==> src/rtl/constants_pkg.sv <==
// ---------------------------------------------------------------------------
// constants_pkg
// Shared constants and state encodings for the matrix datapath slice
// (matrix_feeder upstream of matrix_core).
//   DATA_WIDTH  - width of each W/X operand word
//   ACC_WIDTH   - matrix_core accumulator width
//   MAT_DIM     - square matrix dimension
//   W_DEPTH     - number of weight words (MAT_DIM*MAT_DIM)
//   X_DEPTH     - number of vector words (MAT_DIM)
//   TOTAL_DEPTH - feeder staging buffer depth (W_DEPTH + X_DEPTH)
// ---------------------------------------------------------------------------
package constants_pkg;

   localparam int DATA_WIDTH  = 8;
   localparam int MAT_DIM     = 4;
   localparam int ACC_WIDTH   = 2*DATA_WIDTH + 2;
   localparam int W_DEPTH     = MAT_DIM*MAT_DIM;
   localparam int X_DEPTH     = MAT_DIM;
   localparam int TOTAL_DEPTH = W_DEPTH + X_DEPTH;

   // matrix_core sequencing states
   typedef enum logic [1:0] {
      LOAD_W  = 2'd0,
      LOAD_X  = 2'd1,
      COMPUTE = 2'd2,
      FLUSH   = 2'd3
   } core_state_t;

   // matrix_feeder sequencing states
   typedef enum logic {
      FEED_IDLE   = 1'b0,
      FEED_STREAM = 1'b1
   } feed_state_t;

endpackage : constants_pkg

==> src/rtl/feeder_buf.sv <==
// ---------------------------------------------------------------------------
// feeder_buf
// Staging register array for matrix_feeder: one synchronous write port and
// one asynchronous read port. Contents have no reset and survive a block
// reset. A write to the address currently being read is forwarded to the
// read port so the word being written is visible in the same cycle.
// Ports:
//   clk      in  clock, rising edge
//   wr_en    in  write strobe (caller guarantees wr_addr < TOTAL)
//   wr_addr  in  write index
//   wr_data  in  write data
//   rd_addr  in  read index
//   rd_data  out read data (combinational)
// ---------------------------------------------------------------------------
module feeder_buf #(
   parameter int DATA_WIDTH = constants_pkg::DATA_WIDTH,
   parameter int TOTAL      = constants_pkg::TOTAL_DEPTH,
   parameter int IDX_W      = $clog2(TOTAL)
) (
   input  logic                  clk,
   input  logic                  wr_en,
   input  logic [IDX_W-1:0]      wr_addr,
   input  logic [DATA_WIDTH-1:0] wr_data,
   input  logic [IDX_W-1:0]      rd_addr,
   output logic [DATA_WIDTH-1:0] rd_data
);

   localparam logic [IDX_W-1:0] TOTAL_IDX = IDX_W'(TOTAL);

   logic [DATA_WIDTH-1:0] mem [TOTAL];

   // Storage is deliberately not reset so host data is retained across rst.
   always_ff @(posedge clk) begin
      if (wr_en) begin
         mem[wr_addr] <= wr_data;
      end
   end

   // Write-then-read forwarding; in practice only address 0 is read while a
   // write can be in flight (start accepted in the same cycle as a write).
   always_comb begin
      rd_data = '0;
      if (wr_en && (wr_addr == rd_addr)) begin
         rd_data = wr_data;
      end else if (rd_addr < TOTAL_IDX) begin
         rd_data = mem[rd_addr];
      end
   end

endmodule : feeder_buf

==> src/rtl/matrix_feeder.sv <==
// ---------------------------------------------------------------------------
// matrix_feeder
// Host-loaded staging buffer (16 W words row-major, then 4 X words) that,
// on a start pulse, streams all words in index order over a valid/ready
// source interface into matrix_core's sink port.
// Ports:
//   clk       in  clock, rising edge
//   rst       in  asynchronous active-high reset
//   wr_en     in  host write strobe
//   wr_addr   in  buffer index (0..15 W, 16..19 X)
//   wr_data   in  host write data
//   start     in  single-cycle request to begin streaming
//   busy      out high from the cycle after an accepted start to last handshake
//   done      out one-cycle pulse after the final handshake
//   wr_err    out one-cycle pulse when a host write was dropped
//   src_vld   out stream valid
//   src_data  out stream data
//   src_last  out high with the final word
//   src_phase out 0 for W words, 1 for X words
//   src_rdy   in  stream ready
// ---------------------------------------------------------------------------
module matrix_feeder #(
   parameter int DATA_WIDTH = constants_pkg::DATA_WIDTH,
   parameter int W_DEPTH    = constants_pkg::W_DEPTH,
   parameter int X_DEPTH    = constants_pkg::X_DEPTH
) (
   input  logic                                    clk,
   input  logic                                    rst,
   input  logic                                    wr_en,
   input  logic [$clog2(W_DEPTH+X_DEPTH)-1:0]      wr_addr,
   input  logic [DATA_WIDTH-1:0]                   wr_data,
   input  logic                                    start,
   output logic                                    busy,
   output logic                                    done,
   output logic                                    wr_err,
   output logic                                    src_vld,
   output logic [DATA_WIDTH-1:0]                   src_data,
   output logic                                    src_last,
   output logic                                    src_phase,
   input  logic                                    src_rdy
);

   import constants_pkg::*;

   localparam int TOTAL = W_DEPTH + X_DEPTH;
   localparam int IDX_W = $clog2(TOTAL);

   localparam logic [IDX_W-1:0] TOTAL_IDX = IDX_W'(TOTAL);
   localparam logic [IDX_W-1:0] LAST_IDX  = IDX_W'(TOTAL - 1);
   localparam logic [IDX_W-1:0] W_IDX     = IDX_W'(W_DEPTH);

   feed_state_t           state;
   logic [IDX_W-1:0]      idx;
   logic [IDX_W-1:0]      next_idx;
   logic [IDX_W-1:0]      rd_addr;
   logic [DATA_WIDTH-1:0] rd_data;
   logic                  buf_we;
   logic                  handshake;

   // Host writes only land while idle and in range; everything else is dropped.
   assign buf_we    = wr_en && (state == FEED_IDLE) && (wr_addr < TOTAL_IDX);
   assign handshake = src_vld && src_rdy;
   assign next_idx  = idx + IDX_W'(1);

   // Idle prefetches word 0 for the start; streaming prefetches the next word.
   // On the last word the lookahead is parked at 0 instead of running off the end.
   always_comb begin
      rd_addr = '0;
      if ((state == FEED_STREAM) && (idx != LAST_IDX)) begin
         rd_addr = next_idx;
      end
   end

   feeder_buf #(
      .DATA_WIDTH (DATA_WIDTH),
      .TOTAL      (TOTAL),
      .IDX_W      (IDX_W)
   ) u_buf (
      .clk     (clk),
      .wr_en   (buf_we),
      .wr_addr (wr_addr),
      .wr_data (wr_data),
      .rd_addr (rd_addr),
      .rd_data (rd_data)
   );

   // Feeder sequencer; every output is registered here.
   always_ff @(posedge clk or posedge rst) begin
      if (rst) begin
         state     <= FEED_IDLE;
         idx       <= '0;
         busy      <= 1'b0;
         done      <= 1'b0;
         wr_err    <= 1'b0;
         src_vld   <= 1'b0;
         src_data  <= '0;
         src_last  <= 1'b0;
         src_phase <= 1'b0;
      end else begin
         done   <= 1'b0;
         wr_err <= 1'b0;
         case (state)
            FEED_IDLE: begin
               if (wr_en && (wr_addr >= TOTAL_IDX)) begin
                  wr_err <= 1'b1;
               end
               if (start) begin
                  state     <= FEED_STREAM;
                  busy      <= 1'b1;
                  src_vld   <= 1'b1;
                  src_data  <= rd_data;
                  idx       <= '0;
                  src_phase <= 1'b0;
                  src_last  <= 1'b0;
               end
            end
            FEED_STREAM: begin
               if (wr_en) begin
                  wr_err <= 1'b1;
               end
               if (handshake) begin
                  if (idx == LAST_IDX) begin
                     state    <= FEED_IDLE;
                     src_vld  <= 1'b0;
                     src_last <= 1'b0;
                     busy     <= 1'b0;
                     done     <= 1'b1;
                     idx      <= '0;
                  end else begin
                     idx       <= next_idx;
                     src_data  <= rd_data;
                     src_phase <= (next_idx >= W_IDX);
                     src_last  <= (next_idx == LAST_IDX);
                  end
               end
            end
            default: begin
               state <= FEED_IDLE;
            end
         endcase
      end
   end

endmodule : matrix_feeder

==> config.mk <==
export PLATFORM = ihp-sg13g2
export DESIGN_NAME = matrix_feeder
export DESIGN_NICKNAME = d
export VERILOG_FILES = /design/src/rtl/constants_pkg.sv /design/src/rtl/feeder_buf.sv /design/src/rtl/matrix_feeder.sv
export SDC_FILE = /design/constraint.sdc
export NUM_CORES = 1
export LEC_CHECK = 0
export BUFFER_PORTS_ARGS = -buffer_cell sg13g2_buf_4
export CORE_AREA = 25 25 181 246
export DETAILED_ROUTE_END_ITERATION = 10
export DIE_AREA = 0 0 206 271
export GPL_TIMING_DRIVEN = 1
export PLACE_DENSITY = 0.83
export SLEW_MARGIN = 30
export SYNTH_ARGS = -nofsm -noshare
export SYNTH_HDL_FRONTEND = slang
export SYNTH_SLANG_ARGS = --single-unit
==> constraint.sdc <==
create_clock -name clk -period 1.6 [get_ports clk]
set_input_delay 0.32 -clock clk [delete_from_list [all_inputs] [get_ports clk]]
set_output_delay 0.32 -clock clk [all_outputs]
set_load 0.02 [all_outputs]
==> ihp-sg13g2_excerpts/config.mk <==
# Excerpt of ihp-sg13g2/config.mk
# A value set with ?= is a default, which the design's own settings replace.
export DONT_USE_CELLS += \
sg13g2_lgcp_1 \
sg13g2_sighold \
sg13g2_slgcp_1 \
sg13g2_dfrbp_2
export IO_PLACER_V ?= Metal2
export IO_PLACER_H ?= Metal3
export MIN_ROUTING_LAYER    ?= Metal2
export MAX_ROUTING_LAYER    ?= Metal5
==> ihp-sg13g2_excerpts/tech.lef <==
# Excerpt of ihp-sg13g2/lef/sg13g2_tech.lef
LAYER Metal2
  TYPE ROUTING ;
  DIRECTION VERTICAL ;
  PITCH 0.48 ;
  WIDTH 0.20 ;
END Metal2
LAYER Metal3
  TYPE ROUTING ;
  DIRECTION HORIZONTAL ;
  PITCH 0.42 ;
  WIDTH 0.20 ;
END Metal3
LAYER Metal4
  TYPE ROUTING ;
  DIRECTION VERTICAL ;
  PITCH 0.48 ;
  WIDTH 0.20 ;
END Metal4
LAYER Metal5
  TYPE ROUTING ;
  DIRECTION HORIZONTAL ;
  PITCH 0.42 ;
  WIDTH 0.20 ;
END Metal5
# Excerpt of ihp-sg13g2/lef/sg13g2_stdcell.lef
SITE CoreSite
  CLASS CORE ;
  SIZE 0.48 BY 3.78 ;
END CoreSite
==> ihp-sg13g2_excerpts/setRC.tcl <==
# Excerpt of ihp-sg13g2/setRC.tcl
# kohm/um and pF/um, for estimates until the routed wires are extracted.
set_layer_rc -layer Metal2 -resistance 2.53519E-03 -capacitance 1.69121E-04
set_layer_rc -layer Metal3 -resistance 1.54329E-03 -capacitance 1.82832E-04
set_layer_rc -layer Metal4 -resistance 6.31424E-04 -capacitance 1.66454E-04
set_layer_rc -layer Metal5 -resistance 6.84051E-04 -capacitance 8.57431E-05
set_wire_rc -signal -resistance 2.07259E-03 -capacitance 1.73072E-04
set_wire_rc -clock -resistance 2.48603E-03 -capacitance 1.44812E-04
==> ihp-sg13g2_excerpts/cells.lib <==
/* Parts of the Liberty data used for synthesis and timing (excerpt, values as in the source).
   Cells: for some kinds of gate, the type with the most instances after synthesis. It also covers
   part of the worst setup path after synthesis. Some of that path's arcs have their delay table, in
   full. Where several tables fit an arc's edges, the slowest sets its delay; tables that set no
   delay on this path are left out. Other cells, attributes and tables are omitted. */
/* ihp-sg13g2/lib/sg13g2_stdcell_typ_1p20V_25C.lib */
library (sg13g2_stdcell_typ_1p20V_25C) {
  delay_model : table_lookup;
  capacitive_load_unit (1,pf);
  leakage_power_unit : "1pW";
  time_unit : "1ns";
  voltage_unit : "1V";
  nom_temperature : 25;
  nom_voltage : 1.2;
  operating_conditions (sg13g2_stdcell_typ_1p20V_25C) {
    process : 1;
    temperature : 25;
    voltage : 1.2;
  }
  lu_table_template (TIMING_DELAY_7x7ds1) {
    variable_1 : input_net_transition;
    variable_2 : total_output_net_capacitance;
  }
  cell (sg13g2_a22oi_1) {
    area : 10.8486;
    pin (Y) {
      direction : "output";
      function : "!((A1*A2)+(B1*B2))";
      max_capacitance : 0.3;
      timing () {
        related_pin : "A2";
        timing_sense : negative_unate;
        timing_type : combinational;
        when : "(A1 * B1)";
        cell_rise (TIMING_DELAY_7x7ds1) {
          index_1 ("0.0186, 0.0966, 0.174, 0.3294, 0.6408, 1.263, 2.5074");
          index_2 ("0.001, 0.0234, 0.039, 0.0648, 0.108, 0.18, 0.3");
          values ( \
            "0.0613914, 0.19217, 0.281642, 0.430346, 0.678371, 1.09188, 1.78201", \
            "0.0914372, 0.225951, 0.315976, 0.46448, 0.713476, 1.12657, 1.81727", \
            "0.110246, 0.254308, 0.345001, 0.493732, 0.742196, 1.15669, 1.84546", \
            "0.135567, 0.304329, 0.400462, 0.552075, 0.801306, 1.21529, 1.90483", \
            "0.166234, 0.383976, 0.495571, 0.660718, 0.918833, 1.33579, 2.02576", \
            "0.19977, 0.497113, 0.636707, 0.833165, 1.12242, 1.56313, 2.26241", \
            "0.24372, 0.647254, 0.836079, 1.09066, 1.4424, 1.95054, 2.70573" \
          );
        }
      }
    }
    pin (A1) {
      direction : "input";
      capacitance : 0.00310361;
    }
    pin (A2) {
      direction : "input";
      capacitance : 0.00309569;
    }
    pin (B1) {
      direction : "input";
      capacitance : 0.00303787;
    }
    pin (B2) {
      direction : "input";
      capacitance : 0.00301539;
    }
  }
  cell (sg13g2_buf_2) {
    area : 9.072;
    pin (X) {
      direction : "output";
      function : "A";
      max_capacitance : 0.6;
      timing () {
        related_pin : "A";
        timing_sense : positive_unate;
        timing_type : combinational;
        cell_rise (TIMING_DELAY_7x7ds1) {
          index_1 ("0.0186, 0.0966, 0.174, 0.3294, 0.6408, 1.263, 2.5074");
          index_2 ("0.001, 0.0468, 0.078, 0.1296, 0.216, 0.36, 0.6");
          values ( \
            "0.0560683, 0.126202, 0.169967, 0.241918, 0.362315, 0.562233, 0.895548", \
            "0.0935084, 0.164723, 0.20844, 0.280341, 0.400506, 0.601202, 0.934418", \
            "0.117733, 0.190429, 0.234213, 0.306203, 0.42641, 0.626761, 0.960431", \
            "0.152792, 0.229717, 0.272788, 0.344359, 0.46425, 0.664215, 0.997503", \
            "0.200937, 0.287749, 0.330368, 0.401223, 0.520785, 0.719891, 1.05289", \
            "0.26609, 0.368462, 0.411913, 0.48229, 0.601108, 0.800279, 1.13212", \
            "0.354724, 0.48041, 0.528316, 0.600564, 0.719995, 0.917843, 1.24889" \
          );
        }
      }
    }
    pin (A) {
      direction : "input";
      capacitance : 0.00261926;
    }
  }
  cell (sg13g2_dfrbpq_1) {
    area : 48.9888;
    cell_leakage_power : 510.516;
    pin (Q) {
      direction : "output";
      function : "IQ";
      max_capacitance : 0.3;
    }
    pin (CLK) {
      direction : "input";
      capacitance : 0.00276968;
    }
    pin (D) {
      direction : "input";
      capacitance : 0.00141962;
    }
    pin (RESET_B) {
      direction : "input";
      capacitance : 0.00508666;
    }
    ff (IQ,IQN) {
      clear : "RESET_B'";
      clocked_on : "CLK";
      next_state : "D";
    }
  }
  cell (sg13g2_mux2_1) {
    area : 18.144;
    cell_leakage_power : 246.339;
    pin (X) {
      direction : "output";
      function : "(!S*A0)+(S*A1)";
      max_capacitance : 0.3;
    }
    pin (A0) {
      direction : "input";
      capacitance : 0.00278055;
    }
    pin (A1) {
      direction : "input";
      capacitance : 0.00288461;
    }
    pin (S) {
      direction : "input";
      capacitance : 0.00505031;
    }
  }
  cell (sg13g2_o21ai_1) {
    area : 9.072;
    cell_leakage_power : 126.64;
    pin (Y) {
      direction : "output";
      function : "!((A1+A2)*B1)";
      max_capacitance : 0.3;
    }
    pin (A1) {
      direction : "input";
      capacitance : 0.00337155;
    }
    pin (A2) {
      direction : "input";
      capacitance : 0.0033406;
    }
    pin (B1) {
      direction : "input";
      capacitance : 0.00320963;
    }
  }
  cell (sg13g2_or3_1) {
    area : 12.7008;
    pin (X) {
      direction : "output";
      function : "(A+B+C)";
      max_capacitance : 0.3;
      timing () {
        related_pin : "B";
        timing_sense : positive_unate;
        timing_type : combinational;
        cell_fall (TIMING_DELAY_7x7ds1) {
          index_1 ("0.0186, 0.0966, 0.174, 0.3294, 0.6408, 1.263, 2.5074");
          index_2 ("0.001, 0.0234, 0.039, 0.0648, 0.108, 0.18, 0.3");
          values ( \
            "0.128107, 0.203094, 0.240933, 0.300179, 0.396809, 0.556906, 0.823261", \
            "0.156272, 0.231527, 0.269774, 0.328907, 0.425563, 0.585704, 0.852069", \
            "0.177169, 0.254006, 0.292505, 0.351961, 0.448708, 0.608977, 0.87564", \
            "0.209146, 0.28931, 0.328312, 0.388304, 0.485781, 0.645965, 0.91237", \
            "0.253286, 0.340232, 0.380473, 0.440705, 0.538595, 0.699444, 0.966367", \
            "0.31122, 0.411361, 0.453286, 0.516435, 0.613602, 0.774322, 1.04102", \
            "0.38955, 0.50993, 0.557556, 0.623937, 0.725409, 0.886033, 1.15326" \
          );
        }
      }
    }
    pin (A) {
      direction : "input";
      capacitance : 0.00259423;
    }
    pin (B) {
      direction : "input";
      capacitance : 0.00252763;
    }
    pin (C) {
      direction : "input";
      capacitance : 0.00240308;
    }
  }
}
; ---- Yosys cells after proc, flatten, opt, wreduce, memory -nomap -nowiden
; Memories as Yosys holds them, arrays and structs flattened.
; Cells that the tools add are included.
[totals]
register_bits = 19
ramBits = 160
n_memories = 1
[mem_list]
columns = name, depth, word_bits, rd, rd_clocked_by_memory_dff, write_ports, line_no
row1 = u_buf.mem, 20, 8, 1, 0, 1, feeder_buf.sv:30  ; logic [DATA_WIDTH-1:0] mem [TOTAL];
[classes]
n_addsub = 1
magnitude_cmp = 4
n_eq_ne = 8
mux = 34
n_bitwise = 1
n_reduce_logical = 9
[ops]
columns = operator, count
row1 = $mux 8, 5
row2 = $mux 5, 4
row3 = $mux 1, 18
row4 = $pmux 8 s2, 1
row5 = $eq 5x5->1 const B, 2
row6 = $ge 5x5->1 const B, 2
row7 = $lt 5x5->1 const B, 2
row8 = $pmux 1 s2, 5
row9 = $pmux 5 s2, 1
row10 = $logic_and 1x1->1, 6
row11 = $reduce_and 3->1, 2
row12 = $add 5x1->5 const B, 1
row13 = $eq 5x5->1, 1
row14 = $ne 5x5->1 const B, 1
row15 = $ne 2x1->1 const B, 2
row16 = $ne 2x2->1 const B, 2
row17 = $reduce_and 2->1, 1
row18 = $not 1->1, 1

; ---- Depth between registers and ports, before layout
[logic_depth]
depth_word = 9
ltp_mapped = 10
depth_no_buf = 6

; ---- Cells and area by module
; From an unflattened synthesis, not the netlist that was laid out.
[hier_totals]
hier_cells = 697
hier_area_um2 = 16411.2
[modules_own_cells]
columns = mod, instances, cells_each, area_each_um2
row1 = feeder_buf, 1, 605, 14729.3
row2 = matrix_feeder, 1, 92, 1681.9

; ---- Worst setup path after synthesis
; Ideal clock, no wire load.
[synth_timing]
path_type = in2reg
from = input wr_addr[1]
to = register src_data[0]
arrival_time_ns = 1.163
t_required_ns = 1.472
slack_ns = 0.308
path_stages = 9
n_path_buf = 3
path_cell_list = buf_2 > xor2_1 > o21ai_1 > o21ai_1 > buf_4 > a22oi_1 > buf_4 > or3_1 > a22oi_1
[synth_via]
elab_chain_len = 7
elab_cells_between_ends = 9
classes_between = 1 x order compare / 1 x eq/ne / 5 x mux / 2 x reduce/logical
[synth_lines]
columns = element, line_no
row1 = start: declaration, matrix_feeder.sv:30  ; input logic [$clog2(W_DEPTH+X_DEPTH)-1:0] wr_addr,
row2 = $lt 5x5->1, matrix_feeder.sv:61  ; assign buf_we = wr_en && (state == FEED_IDLE) && (wr_addr < TOTAL_IDX);
row3 = $logic_and 1x1->1, matrix_feeder.sv:61
row4 = $logic_and 1x1->1 (*), feeder_buf.sv:43  ; if (wr_en && (wr_addr == rd_addr)) begin
row5 = $mux 8 (*), feeder_buf.sv:43
row6 = $mux 8, matrix_feeder.sv:122  ; if (idx == LAST_IDX) begin
row7 = $mux 8, matrix_feeder.sv:121  ; if (handshake) begin
row8 = $pmux 8 s2 (*), matrix_feeder.sv:102  ; case (state)
row9 = end signal: assignment, matrix_feeder.sv:111  ; src_data <= rd_data;
row10 = end signal: assignment, matrix_feeder.sv:131  ; src_data <= rd_data;
row11 = end: declaration, matrix_feeder.sv:37  ; output logic [DATA_WIDTH-1:0] src_data,
; Every way passes the cells marked *; elsewhere a longest branch is shown, timed or not. The select of a mux whose other input is x is not followed.
; A chain may end at the register's enable or synchronous reset.

; ---- Worst setup path in the final report
[layout_timing]
from = register idx[3]
to = register src_data[3]
[layout_via]
elab_chain_len = 9
elab_cells_between_ends = 17
classes_between = 1 x add/sub / 1 x order compare / 4 x eq/ne / 7 x mux / 3 x reduce/logical / 1 x memory
[layout_lines]
columns = element, line_no
row1 = start: declaration, matrix_feeder.sv:53  ; logic [IDX_W-1:0] idx;
row2 = start signal: assignment, matrix_feeder.sv:130  ; idx <= next_idx;
row3 = branches (longest 9 deep; another with $mem_v2 20x8), n/a
; Parallel ways; which one is timed is not known. The select of a mux whose other input is x is not followed.

; ---- Use of the excerpt's cells after synthesis
[synth_cells_by_type]
columns = lib_cell, count, area_um2
row1 = dfrbpq_1, 179, 8769.0
row2 = mux2_1, 145, 2630.9
row3 = o21ai_1, 101, 916.3
row4 = buf_2, 36, 326.6
row5 = a22oi_1, 17, 184.4
row6 = or3_1, 9, 114.3
row7 = types not in the excerpt (30), 451, 4779.1
row8 = total, 938, 17720.6

; ---- Slew, load and delay along the worst setup path after synthesis
; Ideal clock, no wire load.
[synth_path_start]
path_type = in2reg
port_arrival_ns = 0.3200
[synth_arcs]
columns = lib_cell, pins, edge_in_out, input_transition_ns, fanout, load_pF, arc_delay_ns, out_arrival_ns
row1 = buf_2, A -> X, rise -> rise, 0.0000, 5, 0.0158, 0.0697, 0.3897
row2 = xor2_1, B -> X, rise -> rise, 0.0430, 1, 0.0035, 0.0989, 0.4885
row3 = o21ai_1, A1 -> Y, rise -> fall, 0.0574, 2, 0.0063, 0.0832, 0.5718
row4 = o21ai_1, A2 -> Y, fall -> rise, 0.0600, 1, 0.0039, 0.0947, 0.6664
row5 = buf_4, A -> X, rise -> rise, 0.0803, 7, 0.0246, 0.1234, 0.7898
row6 = a22oi_1, A2 -> Y, rise -> fall, 0.0437, 1, 0.0036, 0.0692, 0.8590
row7 = buf_4, A -> X, fall -> fall, 0.0585, 8, 0.0199, 0.0948, 0.9538
row8 = or3_1, B -> X, fall -> fall, 0.0314, 1, 0.0030, 0.1396, 1.0934
row9 = a22oi_1, A2 -> Y, fall -> rise, 0.0346, 1, 0.0014, 0.0699, 1.1633
[synth_capture]
arrival_time_ns = 1.1633
t_required_ns = 1.4715
slack_ns = 0.3082

==> flow_metrics.env <==
export IMPL_io_pins=32
export IMPL_ir_worst_vdd_v=0.009233
export IMPL_dpl_hpwl_um=27450
export IMPL_synthDistinctLibCells=36
export IMPL_min_path_type="input pin to flop"
export IMPL_seq_area_frac_synth_pct=49.48
export IMPL_final_util_pct=61.94
export IMPL_rsz0062_at_grt="true"
export IMPL_cts_sinks=179
export IMPL_cts_buffer_depth=3
export IMPL_coreArea_um2=34100
export IMPL_htreeDepth=5
export IMPL_worstMarginPinSlew_ns=0.3163
export IMPL_grt_overflow_total=0
export IMPL_drv_cap=0
export IMPL_die_w_um=206
export IMPL_crit_chain="buf_1, buf_1, inv_1, xnor2_1, nor3_2, o21ai_1, nand3_1, buf_4, a22oi_1"
export IMPL_tns_ns=0
export IMPL_gp_congestion=0.5163
export IMPL_clkTransAtPathRegs_ns=0.03
export IMPL_fin_worst_skew_ns=0.01065
export IMPL_p_leak_uw=0.9609
export IMPL_p_int_uw=11230
export IMPL_drt_pass1_iter_count=5
export IMPL_io_buffers=31
export IMPL_path_max_fanout=8
export IMPL_slowest_delay_ns=0.25
export IMPL_final_nets=1241
export IMPL_cp_end_kind="flop"
export IMPL_clock_latency_ns=0.38
export IMPL_clock_fmax_mhz=644.1
export IMPL_power_switching_uw=4024
export IMPL_drive_above_1_share_pct=12.32
export IMPL_grt_util_all_layers_pct=8.713
export IMPL_fin_cells=1234
export IMPL_grt_max_degree=17
export IMPL_area_growth_pct=19.18
export IMPL_dieArea_um2=55830
export IMPL_tap_cell_count=0
export IMPL_slew_headroom_pct=87.39
export IMPL_cp_slowest_cell="nor3_2"
export IMPL_first_iter_violations=683
export IMPL_ys_warn_count=1
export IMPL_n_antenna_cell=0
export IMPL_viasPerCell=6.575
export IMPL_antenna_found_initial=0
export IMPL_num_fill_cells=1624
export IMPL_clkPwrFrac_pct=29.4
export IMPL_wire_per_inst_um=29.46
export IMPL_ys_ff_latch=179
export IMPL_drv_fanout=1
export IMPL_drc=0
export IMPL_vias=8114
export IMPL_crit_arrival_ns=1.80
export IMPL_maxSlewViolCount=0
export IMPL_start_util_pct=51.97
export IMPL_cp_start_kind="flop"
export IMPL_grt_pass1_wl_um=55640
export IMPL_cts_tree="done"
export IMPL_hold_viol=0
export IMPL_critPathRequiredTime_ns=1.84
export IMPL_period_share_pct=97.04
export IMPL_violations="max-fanout violations"
export IMPL_syn_area_per_cell_um2=18.89
export IMPL_power_density_nw_per_um2=722.2
export IMPL_swShare_pct=26.38
export IMPL_crit_top_cell="buf_1"
export IMPL_p_comb_share_pct=27.6
export IMPL_setup_viol=0
export IMPL_root_buffer="buf_8"
export IMPL_outcome="complete, but fails checks"
export IMPL_grt_pass1_vias=7830
export IMPL_ctsHoldBuffers=0
export IMPL_die_y_um=271
export IMPL_rows=58
export IMPL_wl_um=36350
export IMPL_ant_nets=0
export IMPL_netlist_area_um2=17720
export IMPL_numCtsBuffers=49
export IMPL_crit_type="flop to flop"
export IMPL_dp_cells=1167
export IMPL_period_needed_ns=1.553
export IMPL_synth_cells=938
export IMPL_pwr_share_seq_pct=43.1
## power by group through the flow
stage               Combinational (uW)  Clock, uW  Sequential [uW]
floorplan                         2880          0             6600
global placement                  3910          0             6610
detailed placement                3990          0             6620
CTS                               4050       4480             6560
global route                      4460       4690             6580
finish                            4200       4480             6570
## metal layers
layer,vias up,share of wire [%],wire length (um),GRT usage (%)
Metal1,3925,-,-,-
Metal2,3712,54,19670,23.90
Metal3,470,36,12980,11.05
Metal4,7,10,3676,1.502
Metal5,-,0.063,23,0
## placed cells by master, fill, tap and decap left out, drive strengths merged
master / count
nor4: 5
o21ai: 101
and3: 2
a21o: 12
a221oi: 37
xor2: 2
nor2: 36
nand4: 2
a21oi: 18
inv: 29
and2: 19
xnor2: 1
and4: 15
nand2: 79
mux4: 8
nand2b: 21
mux2: 145
buf: 227
tiehi: 160
nor3: 29
a22oi: 17
nand3: 49
or3: 9
nor2b: 13
nand3b: 10
dfrbpq: 179
or2: 9
## worst max-delay path: cells and delay by family (launching register included)
| family | cells | cell delay [ns] |
|---|---|---|
| compound gates | 2 | 0.22 |
| xor+xnor | 1 | 0.14 |
| buf+inv | 4 | 0.52 |
| flops | 1 | 0.18 |
| simple gates | 2 | 0.35 |
## sequential cells by signal, indices dropped and copies added, names as in the netlist
name       cells
u_buf.mem    160
src_data       8
idx            5
done           1
src_last       1
src_phase      1
src_vld        1
state          1
wr_err         1
## cell families (layout without fill, tap and decap cells)
group,Yosys count,in the layout,synth area share (%)
DFF,179,179,49.48
muxes,153,153,16.57
xor gates and xnor gates,3,3,0.2457
AOI/OAI and AO/OA,185,185,11.05
buffers and inverters,119,256,7.218
other,1,160,0.04096
and+or+nand+nor,298,298,15.39
## Yosys cell counts, drive strengths merged
cell type	n	share of area [%]
a221oi	37	3.0
nand2b	21	1.1
a22oi	17	1.0
mux2	145	15
nand4	2	0.12
and4	15	1.2
xor2	2	0.16
or3	9	0.65
or2	9	0.46
a21o	12	0.86
nor4	5	0.31
nor2	36	1.6
o21ai	101	5.2
nor2b	13	0.67
and2	19	0.97
nand3b	10	0.72
dfrbpq	179	49
nand2	79	3.3
inv	16	0.52
buf	103	6.7
a21oi	18	0.95
and3	2	0.14
tiehi	1	0.041
nor3	29	1.6
xnor2	1	0.082
mux4	8	1.7
nand3	49	2.5
## final timing paths
| kind | slack (ns) | from | depth (start not counted) | end |
|---|---|---|---|---|
| max | 0.05 | idx[3] | 9 | src_data[3] |
| min | 0.10 | wr_en | 3 | wr_err |
| max reg2reg | 0.05 | idx[3] | 9 | src_data[3] |
| min reg2reg | 0.28 | u_buf.mem[17][7] | 2 | u_buf.mem[17][7] |
| max in group asynchronous | 1.02 | rst | 3 | src_data[5] |
| min in group asynchronous | 0.27 | rst | 2 | idx[1] |
## metrics by stage
stage	total power, uW	hold slack (ns)	instance area, um2	setup WS (ns)
finish	15250	0.1042	21120	0.04743
global route	15730	0.09235	21120	-0.009823
CTS	15090	0.08000	21020	0.01882
detailed placement	10610	0.2770	19450	0.02582
global placement	10520	0.2711	19450	0.07854
floorplan	9480	0.2622	18880	0.3082
## timing repair
item,in CTS,in global routing
endpoints found under the setup margin,0,16
gates resized for setup,0,7
setup buffers,0,5
## area by class of cell
type                    count  area [um2]  share of cell area [%]
clock inverters            13       70.76                  0.3351
tie cells                 160        1161                   5.498
inverters                  16       92.53                  0.4381
repair buffers            178        1845                   8.737
clock buffers              49        1504                   7.122
multi-input cells         639        7675                   36.34
flip-flops and latches    179        8771                   41.53
Note: power is estimated with default switching activity, not from simulation.
